<file path="src/rtl/mul_pipe.sv">
// Elastic integer multiply pipeline: valid/ready per stage with bubble collapsing,
// full 2*DATA_W product, ROB/PC/dst passthrough and per-slot hazard outputs.
// Optional signed-multiply support is enabled by defining MUL_PIPE_SIGNED_EN.
module mul_pipe #(
   parameter int DATA_W = 32,
   parameter int STAGES = 4,
   parameter int ROB_W  = 4,
   parameter int REG_W  = 5,
   parameter int PC_W   = 32
) (
   input  logic                        clk,
   input  logic                        rst,
   input  logic                        clear,
   input  logic                        in_valid,
   output logic                        in_ready,
   input  logic                        in_signed,
   input  logic [ROB_W-1:0]            in_rob,
   input  logic [PC_W-1:0]             in_pc,
   input  logic [REG_W-1:0]            in_dst,
   input  logic                        in_wr,
   input  logic [DATA_W-1:0]           in_a,
   input  logic [DATA_W-1:0]           in_b,
   output logic                        out_valid,
   input  logic                        out_ready,
   output logic [ROB_W-1:0]            out_rob,
   output logic [PC_W-1:0]             out_pc,
   output logic [REG_W-1:0]            out_dst,
   output logic                        out_wr,
   output logic [DATA_W-1:0]           out_hi,
   output logic [DATA_W-1:0]           out_lo,
   output logic [STAGES:0]             haz_valid,
   output logic [(STAGES+1)*REG_W-1:0] haz_dst,
   output logic [$clog2(STAGES+1)-1:0] occ
);
   localparam int OCC_W = $clog2(STAGES+1);
   localparam int PW    = 2*DATA_W;

   // Sign- or zero-extend both operands to full width; the truncated product is exact.
   function automatic logic [PW-1:0] mul_ext(input logic [DATA_W-1:0] a,
                                             input logic [DATA_W-1:0] b,
                                             input logic sgn);
      logic [PW-1:0] ea;
      logic [PW-1:0] eb;
      ea = {{DATA_W{sgn & a[DATA_W-1]}}, a};
      eb = {{DATA_W{sgn & b[DATA_W-1]}}, b};
      return ea * eb;
   endfunction

   logic [STAGES-1:0] v_r;
   logic [STAGES-1:0] wr_r;
   logic [ROB_W-1:0]  rob_r  [STAGES];
   logic [PC_W-1:0]   pc_r   [STAGES];
   logic [REG_W-1:0]  dst_r  [STAGES];
   logic [PW-1:0]     prod_r [STAGES];
   logic [DATA_W-1:0] a_r;
   logic [DATA_W-1:0] b_r;
   logic [OCC_W-1:0]  occ_r;

   logic [STAGES-1:0] load_s;
   logic [STAGES-1:0] adv_s;
   logic [STAGES-1:0] nxt_v_s;
   logic [STAGES-1:0] nxt_wr_s;
   logic [ROB_W-1:0]  nxt_rob_s  [STAGES];
   logic [PC_W-1:0]   nxt_pc_s   [STAGES];
   logic [REG_W-1:0]  nxt_dst_s  [STAGES];
   logic [PW-1:0]     nxt_prod_s [STAGES];
   logic [PW-1:0]     prod_s;
   logic              accept_s;
   logic              retire_s;

`ifdef MUL_PIPE_SIGNED_EN
   logic sgn_r;
   assign prod_s = mul_ext(a_r, b_r, sgn_r);
`else
   logic unused_signed;
   assign unused_signed = in_signed;
   assign prod_s = mul_ext(a_r, b_r, 1'b0);
`endif

   // Ready chain: resolved from the output back toward the input so gaps collapse.
   always_comb begin
      load_s = '0;
      adv_s  = '0;
      adv_s[STAGES-1]  = v_r[STAGES-1] & out_ready;
      load_s[STAGES-1] = ~v_r[STAGES-1] | adv_s[STAGES-1];
      for (int s = STAGES-2; s >= 0; s--) begin
         adv_s[s]  = v_r[s] & load_s[s+1];
         load_s[s] = ~v_r[s] | adv_s[s];
      end
   end

   // Source of each stage's next contents: the input for stage 0, the previous stage otherwise.
   always_comb begin
      nxt_v_s       = '0;
      nxt_wr_s      = '0;
      nxt_v_s[0]    = in_valid;
      nxt_wr_s[0]   = in_wr;
      nxt_rob_s[0]  = in_rob;
      nxt_pc_s[0]   = in_pc;
      nxt_dst_s[0]  = in_dst;
      nxt_prod_s[0] = prod_s;
      for (int s = 1; s < STAGES; s++) begin
         nxt_v_s[s]    = v_r[s-1];
         nxt_wr_s[s]   = wr_r[s-1];
         nxt_rob_s[s]  = rob_r[s-1];
         nxt_pc_s[s]   = pc_r[s-1];
         nxt_dst_s[s]  = dst_r[s-1];
         nxt_prod_s[s] = (s == 1) ? prod_s : prod_r[s-1];
      end
   end

   assign in_ready = load_s[0];
   assign accept_s = in_valid & in_ready;
   assign retire_s = v_r[STAGES-1] & out_ready;

   // Valid bits: reset and clear drop every in-flight entry.
   always_ff @(posedge clk) begin
      if (rst) begin
         v_r <= '0;
      end else if (clear) begin
         v_r <= '0;
      end else begin
         for (int s = 0; s < STAGES; s++) begin
            if (load_s[s]) begin
               v_r[s] <= nxt_v_s[s];
            end
         end
      end
   end

   // Payload registers: never reset, loaded whenever the stage loads.
   always_ff @(posedge clk) begin
      if (load_s[0]) begin
         a_r <= in_a;
         b_r <= in_b;
`ifdef MUL_PIPE_SIGNED_EN
         sgn_r <= in_signed;
`endif
      end
      for (int s = 0; s < STAGES; s++) begin
         if (load_s[s]) begin
            wr_r[s]  <= nxt_wr_s[s];
            rob_r[s] <= nxt_rob_s[s];
            pc_r[s]  <= nxt_pc_s[s];
            dst_r[s] <= nxt_dst_s[s];
            if (s > 0) begin
               prod_r[s] <= nxt_prod_s[s];
            end
         end
      end
   end

   // Occupancy counter tracks accepts minus retires.
   always_ff @(posedge clk) begin
      if (rst) begin
         occ_r <= '0;
      end else if (clear) begin
         occ_r <= '0;
      end else begin
         case ({accept_s, retire_s})
            2'b10:   occ_r <= occ_r + OCC_W'(1);
            2'b01:   occ_r <= occ_r - OCC_W'(1);
            default: occ_r <= occ_r;
         endcase
      end
   end

   // Hazard slots: slot 0 is the input port, slot j is stage j-1.
   always_comb begin
      haz_valid            = '0;
      haz_dst              = '0;
      haz_valid[0]         = in_valid & in_wr;
      haz_dst[0 +: REG_W]  = in_dst;
      for (int j = 1; j <= STAGES; j++) begin
         haz_valid[j]             = v_r[j-1] & wr_r[j-1];
         haz_dst[j*REG_W +: REG_W] = dst_r[j-1];
      end
   end

   assign out_valid = v_r[STAGES-1];
   assign out_rob   = rob_r[STAGES-1];
   assign out_pc    = pc_r[STAGES-1];
   assign out_dst   = dst_r[STAGES-1];
   assign out_wr    = wr_r[STAGES-1];
   assign occ       = occ_r;

   generate
      if (STAGES == 1) begin : g_comb_prod
         assign {out_hi, out_lo} = prod_s;
      end else begin : g_reg_prod
         assign {out_hi, out_lo} = prod_r[STAGES-1];
      end
   endgenerate
endmodule

</file>
<file path="config.mk">
export PLATFORM = asap7
export DESIGN_NAME = mul_pipe
export DESIGN_NICKNAME = d
export VERILOG_FILES = /design/src/rtl/mul_pipe.sv
export SDC_FILE = /design/constraint.sdc
export NUM_CORES = 2
export LEC_CHECK = 0
export BUFFER_PORTS_ARGS = -buffer_cell BUFx2_ASAP7_75t_R
export CAP_MARGIN = 20
export CORE_ASPECT_RATIO = 1.2
export CORE_MARGIN = 1
export CORE_UTILIZATION = 40
export CORNER = TC
export DETAILED_ROUTE_END_ITERATION = 7
export GPL_ROUTABILITY_DRIVEN = 0
export SYNTH_ARGS = -nofsm -noshare
export SYNTH_HDL_FRONTEND = slang
export SYNTH_SLANG_ARGS = --single-unit
</file>
<file path="constraint.sdc">
# times in ps, capacitances in fF
create_clock -name clk -period 1075 [get_ports clk]
set_input_delay 215 -clock clk [delete_from_list [all_inputs] [get_ports clk]]
set_output_delay 215 -clock clk [all_outputs]
set_load 2 [all_outputs]
</file>
== After elaboration in Yosys (flattened, before gate mapping) ==
Memory sizes are Yosys's and may differ from the RTL's.
Index checks and enable logic that the tools add are counted.

* Reductions and logical operators: 2
* Bitwise logic cells: 18
* Add/sub/neg operators: 2
* Multiplexer cells: 9
* Equality and inequality tests: 2
* Multiply operators: 1

{| class="wikitable"
|+ Operator list
! operator !! number
|-
| multiplier 32 x 32 -> 64 bit || 1
|-
| AND 1 bit || 10
|-
| two-way mux 1 bit || 8
|-
| case mux 3 bit (2 select lines) || 1
|-
| NOT 1 bit || 4
|-
| bitwise OR 1 bit || 4
|-
| adder 3 x 1 -> 3 bit, second input constant || 1
|-
| subtractor 3 x 1 -> 3 bit, second input constant || 1
|-
| == test 2 x 1 -> 1 bit, second input constant || 1
|-
| == test 2 bit, second input constant || 1
|-
| nonzero test 2 bit || 1
|-
| OR reduction 2 bit || 1
|}

* Bits of input ports: 112
* Register bits: 75
* Bits in writable memories: 420
* Memories kept: 4

{| class="wikitable"
|+ Memory list
! name !! words !! width !! rd ports !! clocked after memory_dff !! wr ports !! line !! text
|-
| prod_r || 4 || 64 || 3 || 0 || 3 || 54 || <nowiki>logic [PW-1:0] prod_r [STAGES];</nowiki>
|-
| pc_r || 4 || 32 || 4 || 0 || 4 || 52 || <nowiki>logic [PC_W-1:0] pc_r [STAGES];</nowiki>
|-
| dst_r || 4 || 5 || 4 || 0 || 4 || 53 || <nowiki>logic [REG_W-1:0] dst_r [STAGES];</nowiki>
|-
| rob_r || 4 || 4 || 4 || 0 || 4 || 51 || <nowiki>logic [ROB_W-1:0] rob_r [STAGES];</nowiki>
|}

== Longest topological paths before layout ==
* Word-level depth: 11
* Gate-level depth with buffers: 33
* Depth with buffers taken out: 28

== Worst setup path after synthesis ==
OpenSTA, ideal clock, no wires.

* Path kind: register to register
* Start: register a_r[1]
* End: memory prod_r[0][127] in the netlist's numbering
* Cell stages (with the launch flop): 29
* Data arrival time: 1060.8 ps
* Buffers on the path: 4
* Setup slack: -7.2 ps
* Period minus slack after synthesis: 1082.2 ps
* Path through: DFFHQNx1 -> BUFx2 -> BUFx2 -> BUFx2 -> BUFx2 -> NOR2x1 -> FAx1 -> INVx1 -> FAx1 -> OR3x1 -> INVx1 -> FAx1 -> XOR2x2 -> FAx1 -> INVx1 -> FAx1 -> INVx1 -> FAx1 -> XOR2x2 -> NAND2x1 -> OR2x2 -> OR4x1 -> OA21x2 -> AND2x2 -> OA21x2 -> OA21x2 -> OR3x1 -> AO21x1 -> NAND3x1

{| class="wikitable"
|+ RTL lines
! what !! line !! text
|-
| start: declaration || 55 || <nowiki>logic [DATA_W-1:0] a_r;</nowiki>
|-
| start signal: assignment || 134 || <nowiki>a_r <= in_a;</nowiki>
|-
| end: declaration || 54 ||
|}

==> reports/qor.yml <==
cts_made_buffers: 25
cp_common_cell: "FAx1"
dieArea_um2: 1910
ys_async_sr_fraction_pct: 0
crit_buf_inv: 8
yosysSeqAreaShare_pct: 18.0
rows: 169
cts_num_sinks: 431
synth_area_um2: 697
synth-seq-cells: 431
cts_tree: "done"
finClkSkew_ps: 14.7
die_x_um: 40.1
avgSynthCellArea_um2: 0.111
worst_ep_arrival_time_ps: 1124
yosys_warnings: 2
io_pins: 253
fin_hold_ws_ps: 45.6
synthesis.nets: 7296
period_needed_ps: 1044
cp.required_ps: 1154
clock_latency_ps: 94
synth-compound-area-share_pct: 9.17
ant_nets: 0
fmax_mhz: 958
ys_types: 38
slew_headroom_pct: 34.5
wire_per_inst_um: 2.05
n_antenna_cell: 0
drv_slew: 0
grt_pass1_vias: 43878
status: "complete, no violations"
synth_xor_area_share_pct: 6.91
cts_root_buf: "BUFx16f"
drtIter0Drc: 939
synth_flop_cell: "DFFHQNx1"
post-synth-top-area-cell: "FAx1"
vias: 45623
setup_viol: 0
synth_comb_area_leader: "adder cells"
period_share_pct: 97.1
firstDrtPassIters: 4
synth_fa_ha_area_share_pct: 27.2
coreArea_um2: 1730
grt_max_degree: 116
critPathLaunchType: "flip-flop"
drive_above_1_share_pct: 26.2
placed_cell_area_um2: 727
cp-end-kind: "flip-flop"
finalHoldViolations: 0
finalNetCount: 7679
worst_slew_pin_slew_ps: 210
cpPeakStageDelay_ps: 82
syn_inst: 6297
clk_pin_slew_worst_paths_ps: 24
grt_first_pass_wirelength_um: 23200
syn_to_final_growth_pct: 9.80
numPortBuffers: 251
synthTopCellsByCount: "INVx1 (1759), NOR2x1 (1227), FAx1 (887)"
drv_cap: 0
hold_path.class: "flip-flop to flip-flop"
overflow: 0
critPathTopFamily: "adder cells"
htreeDepth: 1
start_util_pct: 40.2
placedCellCount: 6840
synth.most_common_cell: "INVx1"
fin_area_um2: 765
grt.total_usage_pct: 9.30
slowest_stage: "DFFHQNx2"
synthTopCellsByArea: "FAx1 (26%), DFFHQNx1 (18%), NOR2x1 (15%)"
drc_errors: 0
routed_wl_um: 14600
dieHeight_um: 47.7
synthDominantCellAreaShare_pct: 26.0
dpl.hpwl_um: 12200
path_class: "flip-flop to flip-flop"
yosys.area_share.simple_pct: 23.8
cp_max_fo: 8
stdcell_count: 7122
vias_per_cell: 6.41
cts_buffer_depth: 3
[path summary, 6_finish.rpt]
kind | startpoint | to | slack, ps | cells past startpoint
hold reg to reg | rob_r[0][2] | rob_r[1][2] | 46 | 1
hold / removal | rob_r[0][2] | rob_r[1][2] | 46 | 1
setup reg to reg | a_r[24] | prod_r[0][125] | 31 | 28
setup / recovery | a_r[24] | prod_r[0][125] | 31 | 28
[stage by stage]
stage          setup TNS [ps]  setup WS (ps)  utilization [%]
2_1_floorplan               0           3.67                -
3_3_place_gp            -17.3          -6.92             41.9
3_5_place_dp            -27.2          -9.74             41.9
4_1_cts                     0           1.99             42.9
5_1_grt                 -13.0          -7.60             44.1
6_report                    0           30.7             44.1
[kinds of logic after synthesis]
group | count (synthesis)
AO/OA/AOI/OAI | 611
XOR/XNOR | 300
adder cells (fa/ha/maj) | 952
buffers and inverters | 2126
flip-flops | 431
AND/OR/NAND/NOR | 1877
[worst reg2reg max path: cells and delay by family (launching register included)]
family,cells,stage delay (ps)
AOI/OAI and AO/OA,5,144
adders and majority gates,9,454
buffers and inverters,8,181
DFF,1,82
and+or+nand+nor,6,171
[sequential cells by signal, summed over array words and instances, names as in the netlist]
register	flops
rob_r	16
pc_r	128
wr_r	4
b_r	32
occ	3
prod_r	192
v_r	4
dst_r	20
a_r	32
[final cells by class]
class | instances | area [um2]
clock inverter | 10 | 1.79
tap | 423 | 12.3
multi-input combinational | 3740 | 468
sequential | 431 | 127
clock buffer | 36 | 12.5
fill | 9014 | 970
timing repair buffer | 723 | 67.0
inverter | 1759 | 77.0
[cell usage in the layout, fill, tap and decap left out, drive strengths merged, types with 6 or more instances in the layout]
cell type,count
OR4,20
OA211,13
AND3,27
OR3,79
MAJ,65
AOI21,164
NOR2,1227
BUF,759
AO221,6
AND2,228
AO21,197
FA,887
NAND2,173
OAI21,20
XNOR2,184
OA21,190
DFFHQN,431
OR2,105
XOR2,116
NAND3,8
INV,1766
[metal layers]
metal / share of wire (%) / global-route usage, % / wire length [um]
M2: 36 / 22.1 / 5320
M3: 52 / 20.0 / 7640
M4: 10 / 2.12 / 1500
M5: 1.2 / 0.742 / 176
M6: 0 / 0 / 0
M7: 0 / 0 / 0
[what timing repair did]
action	in CTS	in global routing
pin swaps	14	148
gates cloned	0	2
gates resized for setup	0	34
hold buffers	0	0
endpoints found under the hold margin	0	0
endpoints found under the setup margin	15	22
setup buffers	30	203
Power is left out: the tool's default activity adds up to more than one toggle a clock period on the data nets, which glitch-free logic cannot reach.
